**src/rtl/ppu_px_mixer_pkg.sv**
```systemverilog
// Shared PPU pixel types, OAM attribute bit positions and the palette lookup helper.
// Purely declarative: no latency or backpressure of its own.
package ppu_pkg;

    localparam int ATTR_PRIO  = 7;
    localparam int ATTR_XFLIP = 5;
    localparam int ATTR_PAL   = 4;

    typedef logic [1:0] bg_px_t;

    typedef struct packed {
        logic [1:0] colour;
        logic       pal;
        logic       prio;
    } sp_px_t;

    // Two-bit field idx of a DMG-style palette register.
    function automatic logic [1:0] pal_lookup(input logic [7:0] pal, input logic [1:0] idx);
        case (idx)
            2'd0:    return pal[1:0];
            2'd1:    return pal[3:2];
            2'd2:    return pal[5:4];
            default: return pal[7:6];
        endcase
    endfunction

endpackage

```
**src/rtl/ppu_px_mixer_if.sv**
```systemverilog
// Fetcher-to-mixer-to-LCD bus: row pushes, palettes, enables and the pixel valid/ready output.
// Wiring only; the slave modport is the mixer, the master is the fetcher/display side.
interface ppu_px_mixer_if #(parameter int CNT_W = 5);

    logic             line_start;
    logic [2:0]       fine_x;
    logic [7:0]       bg_lo;
    logic [7:0]       bg_hi;
    logic             bg_push;
    logic             bg_room;
    logic [7:0]       sp_lo;
    logic [7:0]       sp_hi;
    logic [7:0]       sp_attr;
    logic             sp_push;
    logic [7:0]       bgp;
    logic [7:0]       obp0;
    logic [7:0]       obp1;
    logic             bg_en;
    logic             sp_en;
    logic             px_ready;
    logic [1:0]       px_out;
    logic             px_valid;
    logic [CNT_W-1:0] bg_count;
    logic             ovf;

    modport master (
        output line_start, fine_x, bg_lo, bg_hi, bg_push, sp_lo, sp_hi, sp_attr, sp_push,
               bgp, obp0, obp1, bg_en, sp_en, px_ready,
        input  bg_room, px_out, px_valid, bg_count, ovf
    );

    modport slave (
        input  line_start, fine_x, bg_lo, bg_hi, bg_push, sp_lo, sp_hi, sp_attr, sp_push,
               bgp, obp0, obp1, bg_en, sp_en, px_ready,
        output bg_room, px_out, px_valid, bg_count, ovf
    );

endinterface

```
**src/rtl/ppu_bg_fifo.sv**
```systemverilog
// Circular BG pixel FIFO: 8-pixel row push, 1-pixel pop, head visible combinationally.
// Occupancy updates one cycle after push/pop; caller must only push while room=1.
module ppu_bg_fifo
    import ppu_pkg::*;
#(
    parameter int BG_DEPTH = 16,
    parameter int CNT_W    = $clog2(BG_DEPTH + 1)
) (
    input  logic             clk,
    input  logic             rst,
    input  logic             flush,
    input  logic             push,
    input  logic [7:0]       lo,
    input  logic [7:0]       hi,
    input  logic             pop,
    output bg_px_t           head,
    output logic [CNT_W-1:0] count,
    output logic             room
);

    localparam int PTR_W = (BG_DEPTH > 1) ? $clog2(BG_DEPTH) : 1;

    bg_px_t           mem [BG_DEPTH];
    logic [PTR_W-1:0] rd_ptr;
    logic [PTR_W-1:0] wr_ptr;

    // Modular advance so non-power-of-two depths (e.g. 24) still wrap correctly.
    function automatic logic [PTR_W-1:0] wrap(input logic [PTR_W-1:0] p, input int unsigned k);
        int unsigned s;
        s = 32'(p) + k;
        if (s >= BG_DEPTH) s = s - BG_DEPTH;
        return s[PTR_W-1:0];
    endfunction

    assign head = mem[rd_ptr];
    assign room = (CNT_W'(BG_DEPTH) - count) >= CNT_W'(8);

    always_ff @(posedge clk) begin
        if (push) begin
            for (int k = 0; k < 8; k++) begin
                mem[wrap(wr_ptr, k)] <= {hi[7-k], lo[7-k]};
            end
        end
    end

    always_ff @(posedge clk) begin
        if (rst || flush) begin
            rd_ptr <= '0;
            wr_ptr <= '0;
            count  <= '0;
        end else begin
            if (push) wr_ptr <= wrap(wr_ptr, 8);
            if (pop)  rd_ptr <= wrap(rd_ptr, 1);
            count <= count + (push ? CNT_W'(8) : CNT_W'(0)) - (pop ? CNT_W'(1) : CNT_W'(0));
        end
    end

endmodule

```
**src/rtl/ppu_px_mixer.sv**
```systemverilog
// BG/sprite pixel mixer: fine-scroll discard, sprite merge, palettes; one registered pixel per pop.
// Latency 1 cycle pop->px_valid; pops stall on px_ready=0. PPU_SPRITE_XFLIP_EN enables attr[5] X-flip.
module ppu_px_mixer
    import ppu_pkg::*;
#(
    parameter int BG_DEPTH = 16,
    parameter int SP_DEPTH = 8,
    parameter int CNT_W    = $clog2(BG_DEPTH + 1)
) (
    input logic           clk,
    input logic           rst,
    ppu_px_mixer_if.slave px
);

    localparam int SP_W = $clog2(SP_DEPTH + 1);

    bg_px_t           bg_head;
    logic [CNT_W-1:0] bg_count;
    logic             bg_room;
    logic             bg_wr;
    logic             pop;

    sp_px_t           sp_q [SP_DEPTH];
    logic [SP_W-1:0]  sp_cnt;
    logic [2:0]       disc;
    logic [7:0]       sp_lo_m;
    logic [7:0]       sp_hi_m;
    sp_px_t           sp_head;
    bg_px_t           bgc;
    logic [1:0]       mix;

    assign bg_wr = px.bg_push && bg_room && !px.line_start;
    assign pop   = (bg_count != '0) && px.px_ready && !px.sp_push && !px.line_start;

    ppu_bg_fifo #(.BG_DEPTH(BG_DEPTH), .CNT_W(CNT_W)) u_bg_fifo (
        .clk   (clk),
        .rst   (rst),
        .flush (px.line_start),
        .push  (bg_wr),
        .lo    (px.bg_lo),
        .hi    (px.bg_hi),
        .pop   (pop),
        .head  (bg_head),
        .count (bg_count),
        .room  (bg_room)
    );

    assign px.bg_count = bg_count;
    assign px.bg_room  = bg_room;

`ifdef PPU_SPRITE_XFLIP_EN
    always_comb begin
        sp_lo_m = px.sp_lo;
        sp_hi_m = px.sp_hi;
        if (px.sp_attr[ATTR_XFLIP]) begin
            for (int b = 0; b < 8; b++) begin
                sp_lo_m[b] = px.sp_lo[7-b];
                sp_hi_m[b] = px.sp_hi[7-b];
            end
        end
    end
`else
    assign sp_lo_m = px.sp_lo;
    assign sp_hi_m = px.sp_hi;
`endif

    assign sp_head = (sp_cnt != '0) ? sp_q[0] : '0;
    assign bgc     = px.bg_en ? bg_head : 2'd0;

    always_comb begin
        mix = pal_lookup(px.bgp, bgc);
        if (px.sp_en && sp_head.colour != 2'd0 && !(sp_head.prio && bgc != 2'd0)) begin
            mix = pal_lookup(sp_head.pal ? px.obp1 : px.obp0, sp_head.colour);
        end
    end

    always_ff @(posedge clk) begin
        if (rst) begin
            for (int i = 0; i < SP_DEPTH; i++) sp_q[i] <= '0;
            sp_cnt      <= '0;
            disc        <= '0;
            px.px_out   <= 2'd0;
            px.px_valid <= 1'b0;
            px.ovf      <= 1'b0;
        end else begin
            px.px_valid <= 1'b0;
            if (px.bg_push && !bg_room && !px.line_start) px.ovf <= 1'b1;
            if (px.line_start) begin
                for (int i = 0; i < SP_DEPTH; i++) sp_q[i] <= '0;
                sp_cnt <= '0;
                disc   <= px.fine_x;
            end else if (px.sp_push) begin
                // Occupied opaque slots belong to an earlier (lower-X) sprite and win.
                for (int i = 0; i < SP_DEPTH; i++) begin
                    if (sp_q[i].colour == 2'd0 || SP_W'(i) >= sp_cnt) begin
                        sp_q[i] <= '{colour: {sp_hi_m[7-i], sp_lo_m[7-i]},
                                     pal:    px.sp_attr[ATTR_PAL],
                                     prio:   px.sp_attr[ATTR_PRIO]};
                    end
                end
                sp_cnt <= SP_W'(SP_DEPTH);
            end else if (pop) begin
                if (sp_cnt != '0) begin
                    for (int i = 0; i < SP_DEPTH - 1; i++) sp_q[i] <= sp_q[i+1];
                    sp_q[SP_DEPTH-1] <= '0;
                    sp_cnt <= sp_cnt - SP_W'(1);
                end
                if (disc != 3'd0) begin
                    disc <= disc - 3'd1;
                end else begin
                    px.px_valid <= 1'b1;
                    px.px_out   <= mix;
                end
            end
        end
    end

endmodule

```
**src/flat_wrapper.sv**
```systemverilog
// flat-port wrapper written by rule: the top's interface ports become plain ports
module ppu_px_mixer_flat import ppu_pkg::*;
#(
    parameter int BG_DEPTH = 16,
    parameter int SP_DEPTH = 8,
    parameter int CNT_W    = $clog2(BG_DEPTH + 1)
)
  (clk, rst, px_line_start, px_fine_x, px_bg_lo, px_bg_hi, px_bg_push, px_sp_lo, px_sp_hi, px_sp_attr, px_sp_push, px_bgp, px_obp0, px_obp1, px_bg_en, px_sp_en, px_px_ready, px_bg_room, px_px_out, px_px_valid, px_bg_count, px_ovf);
  ppu_px_mixer_if #(.CNT_W(CNT_W)) px_i ();
  input logic clk;
  input logic rst;
  input wire logic [$bits(px_i.line_start)-1:0] px_line_start;
  input wire logic [$bits(px_i.fine_x)-1:0] px_fine_x;
  input wire logic [$bits(px_i.bg_lo)-1:0] px_bg_lo;
  input wire logic [$bits(px_i.bg_hi)-1:0] px_bg_hi;
  input wire logic [$bits(px_i.bg_push)-1:0] px_bg_push;
  input wire logic [$bits(px_i.sp_lo)-1:0] px_sp_lo;
  input wire logic [$bits(px_i.sp_hi)-1:0] px_sp_hi;
  input wire logic [$bits(px_i.sp_attr)-1:0] px_sp_attr;
  input wire logic [$bits(px_i.sp_push)-1:0] px_sp_push;
  input wire logic [$bits(px_i.bgp)-1:0] px_bgp;
  input wire logic [$bits(px_i.obp0)-1:0] px_obp0;
  input wire logic [$bits(px_i.obp1)-1:0] px_obp1;
  input wire logic [$bits(px_i.bg_en)-1:0] px_bg_en;
  input wire logic [$bits(px_i.sp_en)-1:0] px_sp_en;
  input wire logic [$bits(px_i.px_ready)-1:0] px_px_ready;
  output wire logic [$bits(px_i.bg_room)-1:0] px_bg_room;
  output wire logic [$bits(px_i.px_out)-1:0] px_px_out;
  output wire logic [$bits(px_i.px_valid)-1:0] px_px_valid;
  output wire logic [$bits(px_i.bg_count)-1:0] px_bg_count;
  output wire logic [$bits(px_i.ovf)-1:0] px_ovf;
  assign px_i.line_start = px_line_start;
  assign px_i.fine_x = px_fine_x;
  assign px_i.bg_lo = px_bg_lo;
  assign px_i.bg_hi = px_bg_hi;
  assign px_i.bg_push = px_bg_push;
  assign px_i.sp_lo = px_sp_lo;
  assign px_i.sp_hi = px_sp_hi;
  assign px_i.sp_attr = px_sp_attr;
  assign px_i.sp_push = px_sp_push;
  assign px_i.bgp = px_bgp;
  assign px_i.obp0 = px_obp0;
  assign px_i.obp1 = px_obp1;
  assign px_i.bg_en = px_bg_en;
  assign px_i.sp_en = px_sp_en;
  assign px_i.px_ready = px_px_ready;
  assign px_bg_room = px_i.bg_room;
  assign px_px_out = px_i.px_out;
  assign px_px_valid = px_i.px_valid;
  assign px_bg_count = px_i.bg_count;
  assign px_ovf = px_i.ovf;
  ppu_px_mixer #(.BG_DEPTH(BG_DEPTH), .SP_DEPTH(SP_DEPTH), .CNT_W(CNT_W)) u_core (.clk(clk), .rst(rst), .px(px_i));
endmodule
```
**config.mk**
```make
export PLATFORM = ihp-sg13g2
export DESIGN_NAME = ppu_px_mixer_flat
export DESIGN_NICKNAME = d
export VERILOG_FILES = /design/src/rtl/ppu_px_mixer_pkg.sv /design/src/rtl/ppu_px_mixer_if.sv /design/src/rtl/ppu_bg_fifo.sv /design/src/rtl/ppu_px_mixer.sv /design/src/flat_wrapper.sv
export SDC_FILE = /design/constraint.sdc
export NUM_CORES = 1
export LEC_CHECK = 0
export BUFFER_PORTS_ARGS = -buffer_cell sg13g2_buf_2
export CELL_PAD_IN_SITES_DETAIL_PLACEMENT = 2
export CELL_PAD_IN_SITES_GLOBAL_PLACEMENT = 2
export CORE_MARGIN = 22
export CORE_UTILIZATION = 39
export DETAILED_ROUTE_END_ITERATION = 10
export PLACE_DENSITY = 0.81
export SYNTH_ARGS = -nofsm -noshare
export SYNTH_HDL_FRONTEND = slang
export SYNTH_SLANG_ARGS = --single-unit
```
**constraint.sdc**
```tcl
create_clock -name clk -period 1.75 [get_ports clk]
set_clock_uncertainty 0.1 [all_clocks]
set_input_delay 0 -clock clk [delete_from_list [all_inputs] [get_ports clk]]
set_output_delay 0 -clock clk [all_outputs]
set_load 0.1 [all_outputs]
```
After elaboration in Yosys (flattened, before gate mapping)
Memories as Yosys holds them, arrays and structs flattened. A register that Yosys moved wholly into a read port is not among the register bits.
Cells that the tools add are included.

operators by class
  magnitude comparators = 19
  reductions and logical operators = 49
  multiplexer cells = 113
  add/sub/neg operators = 24
  equal/unequal tests = 5
  bitwise logic cells = 28

operator list
  cell                                                 count
  2-to-1 mux 4 bit                                     49
  2-to-1 mux 1 bit                                     55
  >= comparator 5 bit, second input constant           9
  subtractor 4 x 1 -> 4 bit, second input constant     11
  OR 1 bit                                             24
  adder 4 x 3 -> 5 bit, second input constant          4
  logical NOT 2 bit                                    10
  >= comparator 3 x 4 -> 1 bit, first input constant   4
  2-to-1 mux 3 bit                                     4
  case mux 2 bit (3 select lines)                      2
  nonzero test 2 bit                                   6
  adder 4 x 1 -> 5 bit, second input constant          2
  adder 4 x 2 -> 5 bit, second input constant          2
  logical AND 1 bit                                    10
  logical OR 1 bit                                     9
  >= comparator 1 x 4 -> 1 bit, first input constant   2
  >= comparator 2 x 4 -> 1 bit, first input constant   2
  2-to-1 mux 8 bit                                     1
  adder 4 x 4 -> 5 bit, second input constant          1
  adder 5 x 4 -> 5 bit                                 1
  >= comparator 4 x 5 -> 1 bit, second input constant  1
  >= comparator 5 x 4 -> 1 bit, second input constant  1
  nonzero test 5 bit                                   1
  subtractor 5 x 1 -> 5 bit                            1
  other kinds (16)                                     26

storage, ports and cells
  output and inout port bits = 10
  RAM bits = 64
  memories = 2
  input port bits = 75
  logic and storage cells = 249
  register bits = 24

memories
  memory                words  bits a word  rd ports  clocked after Yosys merged registers in  wr ports  line                RTL
  u_core.sp_q           8      4            8         0                                        8         ppu_px_mixer.sv:23  sp_px_t sp_q [SP_DEPTH];
  u_core.u_bg_fifo.mem  16     2            1         1                                        8         ppu_bg_fifo.sv:23   bg_px_t mem [BG_DEPTH];

Depth between registers and ports, before layout
Gate-level depths: netlist of run 1.

  word-level depth = 10
  depth in mapped cells = 9
  mapped depth without buffers = 7

Cells and area by module
From an unflattened synthesis of run 1, not the netlist that was laid out.

unflattened totals
  cell total of the unflattened synthesis = 421
  area total of the unflattened synthesis = 8176.3 um2

by module, submodules not included
  module        cells each  sequential area each (um2)  instances  area each (um2)
  ppu_px_mixer  277         2106.5                      1          4429.6
  ppu_bg_fifo   144         2253.5                      1          3746.7

Least setup slack after synthesis of run 1
Ideal clock, no wire load.

  path kind = reg-to-reg
  from = reg u_core.u_bg_fifo.count[3]
  to = mem u_core.u_bg_fifo.mem[6][0] (netlist bit)
  clock period less this slack = 1807 ps
  arrival = 1585 ps
  buffers on the path = 3
  setup slack = -57 ps
  library setup time = 122 ps
  required time = 1528 ps
  cell stages (with the launch flop) = 9
  cell sequence = dfrbpq_1 > buf_2 > nand2b_1 > mux2_2 > nand2_1 > nor2_1 > buf_4 > buf_8 > mux2_1

RTL lines
  element                 line               RTL
  start, declared         ppu_bg_fifo.sv:17  output logic [CNT_W-1:0] count,
  start signal, assigned  ppu_bg_fifo.sv:54  count <= count + (push ? CNT_W'(8) : CNT_W'(0)) - (pop ? CNT_W'(1) : CNT_W'(0));
  end, declared           ppu_bg_fifo.sv:23

Final worst setup path of run 1
  from = reg u_core.u_bg_fifo.count[0]
  to = reg u_core.sp_cnt[0]

on the way
  word-level cells in the longest chain between the ends = 5

RTL lines
  element                          line                 RTL
  nonzero test 5 bit               ppu_px_mixer.sv:33   assign pop = (bg_count != '0) && px.px_ready && !px.sp_push && !px.line_start;
  logical AND 1 bit (3 in series)  ppu_px_mixer.sv:33
  AND reduction 2 bit (no line)    --
  end signal, assigned             ppu_px_mixer.sv:101  sp_cnt <= SP_W'(SP_DEPTH);
  end signal, assigned             ppu_px_mixer.sv:106  sp_cnt <= sp_cnt - SP_W'(1);
  end, declared                    ppu_px_mixer.sv:24   logic [SP_W-1:0] sp_cnt;

Every way passes these cells.
A chain may end at the register's enable or synchronous reset.

==> metrics, run 1 <==
DRC viols 0; commonest non-fill, non-tap cell in the layout tiehi; Final period util 97.86%; Max Fclk 0.5839 GHz; critical path required time 1.80 ns; Tot Pwr 5601 uW; largest cells by area after synthesis dfrbpq_1, mux2_1, nand3_1, nand2_1, mux4_1; predominant post-synthesis flop cell dfrbpq_1; via count of the routed design 3778; crit end category flip-flop; critical path launch point type flip-flop; CTS root buffer buf_8; Worst Hold Slack 0.02764 ns; Die Width 191.1 um; endpoints failing hold 0; CTS Buf Count 17; Finished Layout Cells 690; area grow syn2layout 32.23%; # Taps 0; largest fanout on the critical path 6; gr usage total 7.418%; Least-Margin Pin Slew 0.3360 ns; wire per inst 28.43 um; placed cell area 9507 um^2; grt ovf 0; Pleak 0.6891 uW; total of max-cap violations 0; syn_area_per_cell 18.78 um^2; max-slew violations 0; PwrDens 502.2 nW/um^2; failing checks max-fanout violations; # port buffers 77; dpl hpwl 14160 um; pin count of the biggest net entering global routing 17; diode count 0; clock latency on the worst-skew pair 0.30 ns; FF+latch count, synth 89; Crit Path Category reg2reg; CTS tree done; RSZ-0062 raised after global routing no; global-route wire length before repair 30450 um; Setup Viol. Count Final 0; GP Congestion 0.5452; Final Critical Period 1.713 ns; Iter 0 DRT Violations 164; drt total wl 19620 um; initial antenna violation count 0; Synth Instances 449; status finished with violations; nets 753; antenna-violating nets left 0; synthesized area 8433 um^2; placed insts 608; commonest non-fill, non-tap cells in the layout tiehi, dfrbpq_1, buf_2, nand2_1, nand3_1; htree depth 4; die extent in y 191.1 um; starting density of the core 39.97%; Core Area 21100 um^2; setup TNS 0 ns; Hold Path Depth 4; post-synth cell types 34; share of the synthesized area in the top cell type 51.70%; clock buffer depth 2; Peak VDD IR 0.01479 V; worst r2r path cells 7; cell type with the highest aggregate area in the netlist dfrbpq_1; max-fanout violation count 1; design area 11150 um^2; # rows 38; register area share after synthesis 51.70%; crit path DAT 1.76 ns; Pre-Repair DR Iteration Count 4; Yosys warnings 1; share of layout cells above drive strength 1 16.52%; Worst Hold Class in2reg; vias per std cell 5.475; number of global-route vias before repair 4304; relative slew slack 86.60%; clk sinks 89; Worst-path clk slew 0.03 ns; Top-Level Pins 85; Fillers 1261; DIE AREA 36500 um^2
-- layout make-up --
cell class | instances | area [um^2] | share of cell area [%]
clock buffer | 24 | 800.2 | 7.175
sequential | 89 | 4371 | 39.20
multi-input combinational | 324 | 3587 | 32.17
tie | 89 | 645.9 | 5.792
timing repair buffer | 153 | 1687 | 15.13
inverter | 4 | 21.77 | 0.1952
clock inverter | 7 | 38.10 | 0.3417
-- registers in the layout, indices dropped and copies added (netlist names), named ones only --
signal                   flops
u_core.u_bg_fifo.wr_ptr      1
u_core.px.ovf                1
u_core.sp_q                 32
u_core.disc                  3
u_core.px.px_out             2
u_core.u_bg_fifo.mem        32
u_core.u_bg_fifo.rd_ptr      4
u_core.u_bg_fifo.count       5
u_core.sp_cnt                4
u_core.px.px_valid           1
-- Yosys cell counts (4+ instances only) --
library cell  number
mux4_1            11
nor2_1            44
xnor2_1            6
buf_2              7
nor2b_1            4
inv_1              4
buf_1              8
a21oi_1           20
a22oi_1            5
dfrbpq_1          89
mux2_1            40
and2_1             6
xor2_1             5
nand2_1           66
nand2b_1          16
o21ai_1           14
nand3_1           56
buf_8              8
buf_4              7
nor3_1            11
-- power by group --
part	internal [uW]	switching (uW)
registers	2980	80.6
logic	258	180
clock network	1430	676
-- worst max-delay path, cell delays in order, from the launching register on --
cell and delay, ns:
dfrbpq_2 0.22, or3_1 0.11, or3_1 0.09, nand3_1 0.21, buf_1 0.21, nor3_1 0.30
a21oi_1 0.16, nor3_1 0.15
-- metal layers --
layer	GRT usage (%)	up-vias	wire length [um]
Metal1	-	2021	-
Metal2	19.46	1737	11310
Metal3	11.15	18	8219
Metal4	0.02464	2	87
Metal5	0	-	3
-- per-stage QoR --
step / util, % / setup WS, ns
2_1_floorplan: - / 0.04897
3_3_place_gp: 45.06 / 0.1564
3_5_place_dp: 45.06 / 0.1226
4_1_cts: 52.67 / 0.04791
5_1_grt: 52.86 / 0.007242
6_report: 52.86 / 0.03742
-- cells by family (layout without fill, tap and decap cells) --
group	Yosys count	count (layout)	synth area share, %
xor gates and xnor gates	11	11	1.893
other	1	89	0.08606
buffers and inverters	35	188	5.680
AOI/OAI and AO/OA	42	42	4.817
muxes	54	54	14.29
and+or+nand+nor	217	217	21.54
DFF	89	89	51.70
-- final timing paths --
kind,start,end,slack [ns]
setup reg to reg,u_core.u_bg_fifo.count[0],u_core.sp_cnt[0],0.04
hold reg to reg,u_core.sp_q[1][12],u_core.sp_q[1][12],0.20
setup / recovery,u_core.u_bg_fifo.count[0],u_core.sp_cnt[0],0.04
hold / removal,px_px_ready,u_core.u_bg_fifo.count[0],0.03
-- what timing repair did --
action,CTS,global route
hold buffers,47,0
setup endpoints to repair,0,3
hold endpoints to repair,77,0
setup buffers,0,4
resized for setup,0,3
(Power assumes the default switching activity.)
==> run 2, diff against run 1 <==
--- a/config.mk
+++ b/config.mk
@@ -14,4 +14,5 @@
 export PLACE_DENSITY = 0.81
 export SYNTH_ARGS = -nofsm -noshare
 export SYNTH_HDL_FRONTEND = slang
+export SYNTH_HIERARCHICAL = 1
 export SYNTH_SLANG_ARGS = --single-unit
==> run 2 against run 1 <==
- the flow still finishes with violations (max-fanout violations)
- sequential cell count is the same
- sequential power hardly changed
- critical path depth did not move
- worst setup slack better by 0.070 ns
==> metrics, run 2 <==
Pre-Repair DR Iteration Count 4 (unchanged); critical path launch point type flip-flop; global-route wire length before repair 29670 um (-2.6%); # port buffers 74 (-3.9%); Final period util 93.89% (-4.0 points); crit path DAT 1.73 ns (-0.03 ns); clock buffer depth 2 (unchanged); # rows 38 (unchanged); CTS tree done; antenna-violating nets left 0 (unchanged); clock latency on the worst-skew pair 0.30 ns (about the same); Psw 939.9 uW (+0.36%); max-fanout violation count 1 (unchanged); via count of the routed design 3704 (-2.0%); Max Fclk 0.6086 GHz (+4.2%); DRC viols 0 (unchanged); Critical Path Max Stage Delay 0.39 ns (+0.09 ns); Worst Hold Class in2reg; CTS root buffer buf_8; Metal4 wire length 47 um (-46%); number of global-route vias before repair 4180 (-2.9%); synth cell count leaders dfrbpq_1, nand2_1, mux2_1; FF+latch count, synth 89 (unchanged); nets 734 (-2.5%); share of the synthesized area in the top cell type 53.32% (+1.6 points); CP max stage cell dlygate4sd3_1; Critical R2R Launch u_core/u_bg_fifo/count[3]; Synth Instances 421 (-6.2%); gr usage total 7.348% (-0.069 points); Top-Level Pins 85 (unchanged); Worst Hold Slack 0.04336 ns (+0.01572 ns); RR Endpoint u_core/disc[0]; R2R Setup Slk 0.11 ns (+0.07 ns); syn_area_per_cell 19.42 um^2 (+3.4%); endpoints failing hold 0 (unchanged); share of layout cells above drive strength 1 17.41% (+0.89 points); clk sinks 89 (unchanged); placed cell area 9397 um^2 (-1.2%); Worst-path clk slew 0.03 ns (about the same); Worst Setup EP u_core/disc[0]; Iter 0 DRT Violations 156 (-4.9%); most frequent cell after synthesis dfrbpq_1; Routed Metal2 length 11490 um (+1.6%); register area share after synthesis 53.32% (+1.6 points); Reg power frac 54.5% (-0.2 points); grt ovf 0 (unchanged); failing checks max-fanout violations; worst r2r path cells 7 (unchanged); Crit Path Category reg2reg; clock share of power 37.5% (about the same); Least-Margin Pin Slew 0.3146 ns (-0.02143 ns); Yosys warnings 5 (+4); Switching Share 16.71% (about the same); CP top delay family buffers and inverters; starting density of the core 39.40% (-0.57 points); Peak VDD IR 0.008891 V (-40%); GP Congestion 0.5449 (about the same); initial antenna violation count 0 (unchanged); crit end category flip-flop; design area 11070 um^2 (-0.72%); area grow syn2layout 35.39%; Worst path most repeated cell nor3_1; synthesized area 8178 um^2 (-3.0%); diode count 0 (unchanged); Final Critical Period 1.643 ns (-0.06958 ns); commonest non-fill, non-tap cell in the layout tiehi; critical path required time 1.83 ns (+0.03 ns); Setup Viol. Count Final 0 (unchanged); Tot Pwr 5625 uW (+0.44%); max-slew violations 0 (unchanged); critical path startpoint u_core/u_bg_fifo/count[3]; wire per inst 28.27 um (-0.56%); DIE AREA 35650 um^2 (-2.3%); status finished with violations; predominant post-synthesis flop cell dfrbpq_1; pin count of the biggest net entering global routing 17 (unchanged); post-synth cell types 39 (+15%); RSZ-0062 raised after global routing no; combinational power share 8.0% (+0.2 points); PwrDens 508.1 nW/um^2 (+1.2%); Metal3 wire length 7460 um (-9.2%); htree depth 4 (unchanged); dpl hpwl 13690 um (-3.3%); CTS Buf Count 17 (unchanged); largest cells by area after synthesis dfrbpq_1, mux2_1, nand3_1, a22oi_1, mux4_1; cell type with the highest aggregate area in the netlist dfrbpq_1; Top Registers u_core/sp_q: 32 flops, u_core/u_bg_fifo/mem: 32 flops, u_core/u_bg_fifo/count: 5 flops; Int Pwr 4685 uW (+0.45%); largest fanout on the critical path 8 (+2); relative slew slack 87.45% (+0.85 points); Core Area 20750 um^2 (-1.6%); Die Width 188.8 um (-1.2%); CP Cell Sequence nor4_2 -> a21o_1 -> buf_1 -> and2_1 -> nor3_1 -> nor3_1 -> dlygate4sd3_1; vias per std cell 5.512 (+0.67%); worst path bufs/invs 2 (+1); drt total wl 19000 um (-3.2%); Pleak 0.6754 uW (-2.0%); Stages on worst setup path 7 (unchanged); total of max-cap violations 0 (unchanged); # Taps 0 (unchanged); commonest non-fill, non-tap cells in the layout tiehi, dfrbpq_1, buf_2, dlygate4sd3_1, nand2_1; die extent in y 188.8 um (-1.2%)
-- run 2: changes by cell type after synthesis, sizes merged, moves of 5 or more --
cell	change
buf	-14
or2	+10
nand2	-26
nor2b	+5
nor3	-7
a22oi	+27
nor2	-12
inv	+6
nand3	-17
-- run 2: through the flow --
stage	instances	setup slack, ns	utilization (%)	setup TNS [ns]
4_1_cts	670	0.05192	53.21	0
3_5_place_dp	589	0.08198	45.28	0
3_3_place_gp	589	0.1659	45.28	0
6_report	672	0.1070	53.35	0
2_1_floorplan	508	-0.1734	-	-3.200
5_1_grt	672	0.003435	53.35	0
-- run 2: routing by layer --
metal | GRT usage [%] | part of all wire, % | vias to the layer above
Metal1 | - | - | 1987
Metal2 | 19.95 | 60 | 1701
Metal3 | 10.55 | 39 | 16
Metal4 | 0 | 0.25 | 0
Metal5 | 0 | 0 | -
-- run 2: logic make-up after synthesis --
logic type             share of synthesized area (%)
buffers and inverters                          4.416
flip-flops                                     53.32
multiplexers                                   12.60
AND/OR/NAND/NOR                                18.42
other                                         0.1775
XOR/XNOR                                       1.420
AO/OA/AOI/OAI                                  9.638
-- run 2: worst min path at each step --
stage               slack, ns                  end  cells after the start    startpoint
floorplan               -0.05       u_core/disc[2]                      1           rst
global placement         0.08       u_core/disc[0]                      3  px_fine_x[0]
detailed placement       0.08       u_core/disc[0]                      3  px_fine_x[0]
CTS                      0.02  u_core/px.px_out[1]                      5    px_obp1[5]
global route             0.02  u_core/px.px_out[1]                      5    px_obp1[5]
finish                   0.04  u_core/px.px_out[1]                      5    px_obp1[5]
-- run 2: final cells by class --
class	count	area, um^2
flip-flops and latches	89	4371
repair buffers	149	1693
multi-input cells	303	3447
clock buffers	25	807.4
tie cells	89	645.9
clock inverters	7	38.10
inverters	10	68.95
fillers	1224	9682
-- run 2: repair_timing --
item / 4_1_cts / 5_1_grt
hold buffers: 49 / 0
resized for setup: 0 / 2
setup endpoints to repair: 0 / 2
setup buffers: 0 / 2
hold endpoints to repair: 80 / 0
-- run 2: power by group through the flow --
stage / registers [uW] / logic [uW] / clock network (uW)
2_1_floorplan: 3060 / 260 / 0
3_3_place_gp: 3090 / 351 / 0
3_5_place_dp: 3090 / 365 / 0
4_1_cts: 3070 / 435 / 2140
5_1_grt: 3080 / 493 / 2230
6_report: 3060 / 452 / 2110
-- run 2: tightest hold or removal path, cell delays in order --
cell,delay [ns]
buf_2,0.06
a22oi_1,0.07
a21o_1,0.12
mux2_1,0.10
a21oi_1,0.06
==> run 3, diff against run 2 <==
--- a/config.mk
+++ b/config.mk
@@ -12,6 +12,7 @@
 export CORE_UTILIZATION = 39
 export DETAILED_ROUTE_END_ITERATION = 10
 export PLACE_DENSITY = 0.81
+export SETUP_SLACK_MARGIN = 0.4
 export SYNTH_ARGS = -nofsm -noshare
 export SYNTH_HDL_FRONTEND = slang
 export SYNTH_HIERARCHICAL = 1
==> run 3 against run 2 <==
- the flow still finishes with violations (max-fanout violations)
- worst hold slack got worse by 0.016 ns
- fmax fell by 5.7%
- non-clock buffer count rose by 42
- sequential cell count did not move
- clock power rose by 3%
- via count rose by 18%
- die area did not move
- critical path depth rose by 4
- sequential power barely moved
- global-route usage rose by 0.32 points
- register-to-register slack got worse by 0.10 ns
- critical endpoint is now u_core/px.px_out[1]
==> metrics, run 3 (synthesis results as in run 2) <==
initial antenna violation count 0 (unchanged); Die Width 188.8 um (unchanged); area grow syn2layout 48.19%; Setup Viol. Count Final 0 (unchanged); global-route wire length before repair 31100 um (+4.8%); DRC viols 0 (unchanged); Top-Level Pins 85 (unchanged); clk sinks 89 (unchanged); Worst Hold Class in2reg; combinational power share 9.6% (+1.6 points); # Taps 0 (unchanged); pin count of the biggest net entering global routing 17 (unchanged); PwrDens 479.2 nW/um^2 (-5.7%); GP Congestion 0.5486 (+0.68%); # rows 38 (unchanged); Least-Margin Pin Slew 0.2671 ns (-0.04751 ns); antenna-violating nets left 0 (unchanged); wire per inst 36.09 um (+28%); relative slew slack 89.35% (+1.9 points); crit end category flip-flop; Critical Path Max Stage Delay 0.25 ns (-0.14 ns); total of max-cap violations 0 (unchanged); post-layout util 58.39% (+5.0 points); Peak VDD IR 0.01895 V (+110%); vias per std cell 6.133 (+11%); die extent in y 188.8 um (unchanged); failing checks max-fanout violations; Max Fclk 0.5739 GHz (-5.7%); Worst Hold Slack 0.02692 ns (-0.01644 ns); diode count 0 (unchanged); Reg power frac 53.1% (-1.4 points); drt total wl 25770 um (+36%); via count of the routed design 4379 (+18%); Final Critical Period 1.743 ns (+0.09952 ns); htree depth 4 (unchanged); starting density of the core 39.40% (unchanged); clock buffer depth 2 (unchanged); commonest non-fill, non-tap cell in the layout tiehi; dpl hpwl 13470 um (-1.6%); Fillers 1193 (-2.5%); Final period util 99.57% (+5.7 points); largest fanout on the critical path 8 (unchanged); gr usage total 7.671% (+0.32 points); Pre-Repair DR Iteration Count 4 (unchanged); commonest non-fill, non-tap cells in the layout tiehi, buf_2, dfrbpq_1, dlygate4sd3_1, mux2_1; Core Area 20750 um^2 (unchanged); Top Registers u_core/sp_q: 32 flops, u_core/u_bg_fifo/mem: 32 flops, u_core/u_bg_fifo/count: 5 flops; number of global-route vias before repair 4399 (+5.2%); DIE AREA 35650 um^2 (unchanged); # port buffers 74 (unchanged); crit path DAT 1.81 ns (+0.08 ns); Iter 0 DRT Violations 255 (+63%); pre-CTS setup slack 0.08417 ns (+0.002190 ns); RSZ-0062 raised after global routing yes; CTS Buf Count 17 (unchanged); Worst-path clk slew 0.03 ns (about the same); final worst setup slack 0.007474 ns (-0.09952 ns); CTS tree done; CTS root buffer buf_8; critical path launch point type flip-flop; critical path required time 1.82 ns (about the same); endpoints failing hold 0 (unchanged); nets 776 (+5.7%); CP Cell Sequence buf_16 -> mux4_1 -> a22oi_1 -> nand3_1 -> buf_4 -> buf_2 -> or2_1 -> a21oi_1 -> or2_1 -> mux2_1 -> a21oi_2; grt ovf 0 (unchanged); max-fanout violation count 1 (unchanged); CP max stage cell mux4_1; status finished with violations; Int Pwr 4735 uW (+1.1%); Psw 1071 uW (+14%); Switching Share 18.45% (+1.7 points); share of layout cells above drive strength 1 24.93% (+7.5 points); Worst path most repeated cell or2_1; max-slew violations 0 (unchanged); clock latency on the worst-skew pair 0.30 ns (about the same); clock share of power 37.3% (-0.2 points); Crit Path Category reg2reg; Pleak 0.6315 uW (-6.5%)
==> run 3: changes by cell type in the layout (fill, tap and decap cells not counted), moves of 7 or more <==
cell     before  now
buf_8         2   24
a21oi_2       1    8
buf_16       16   23
a21oi_1      23   16
buf_1        30   37
buf_2        75   83
==> run 3: layout make-up <==
type / count / area [um^2] / share of cell area, %
clock buffer: 25 / 807.4 / 6.663
sequential: 89 / 4373 / 36.08
timing repair buffer: 191 / 2618 / 21.60
tie: 89 / 645.9 / 5.330
multi-input combinational: 303 / 3562 / 29.39
inverter: 10 / 74.39 / 0.6139
clock inverter: 7 / 38.10 / 0.3144
==> run 3: stage by stage <==
step           setup TNS (ns)  total power (uW)  cell area [um^2]  instances
2_1_floorplan          -3.200              3318              8862        508
3_3_place_gp                0              3434              9404        589
3_5_place_dp                0              3456              9404        589
4_1_cts                     0              5655             11290        690
5_1_grt              -0.05824              5963             12120        714
6_report                    0              5807             12120        714
==> run 3: routing by layer <==
metal	vias up	track usage, %	part of all wire (%)	wire (um)
Metal4	3	0.1378	2.2	555
Metal5	-	0	0.043	11
Metal1	2080	-	-	-
Metal3	98	10.62	36	9315
Metal2	2198	21.20	62	15890
==> run 3: power groups by stage <==
stage          sequential (uW)  clock (uW)  combinational (uW)
3_5_place_dp              3090           0                 367
6_report                  3080        2170                 557
4_1_cts                   3070        2140                 451
3_3_place_gp              3080           0                 350
5_1_grt                   3090        2280                 593
2_1_floorplan             3060           0                 259
==> run 3: worst paths after layout <==
| kind | from | end | slack (ns) | depth (start not counted) |
|---|---|---|---|---|
| worst max-delay path | flip-flop | u_core/px.px_out[1] | 0.007 | 11 |
| worst min-delay path | px_obp1[4] | u_core/px.px_out[0] | 0.03 | 5 |
| worst max register to register | flip-flop | u_core/px.px_out[1] | 0.007 | 11 |
| worst min register to register | u_core/sp_q[1][1] | u_core/sp_q[1][1] | 0.20 | 2 |
==> run 3: critical path: cells and delay by family, from the launching register on <==
kind,cells,cell delay (ns)
flops,1,0.20
buf+inv,3,0.30
mux,2,0.35
compound gates,3,0.29
simple gates,3,0.36
==> run 3: timing repair <==
action | in CTS | in global routing
endpoints found under the setup margin | 62 | 82
hold endpoints to repair | 78 | 10
setup buffers | 24 | 23
hold buffers | 45 | 2
pin swaps | 9 | 44
resized for setup | 20 | 82
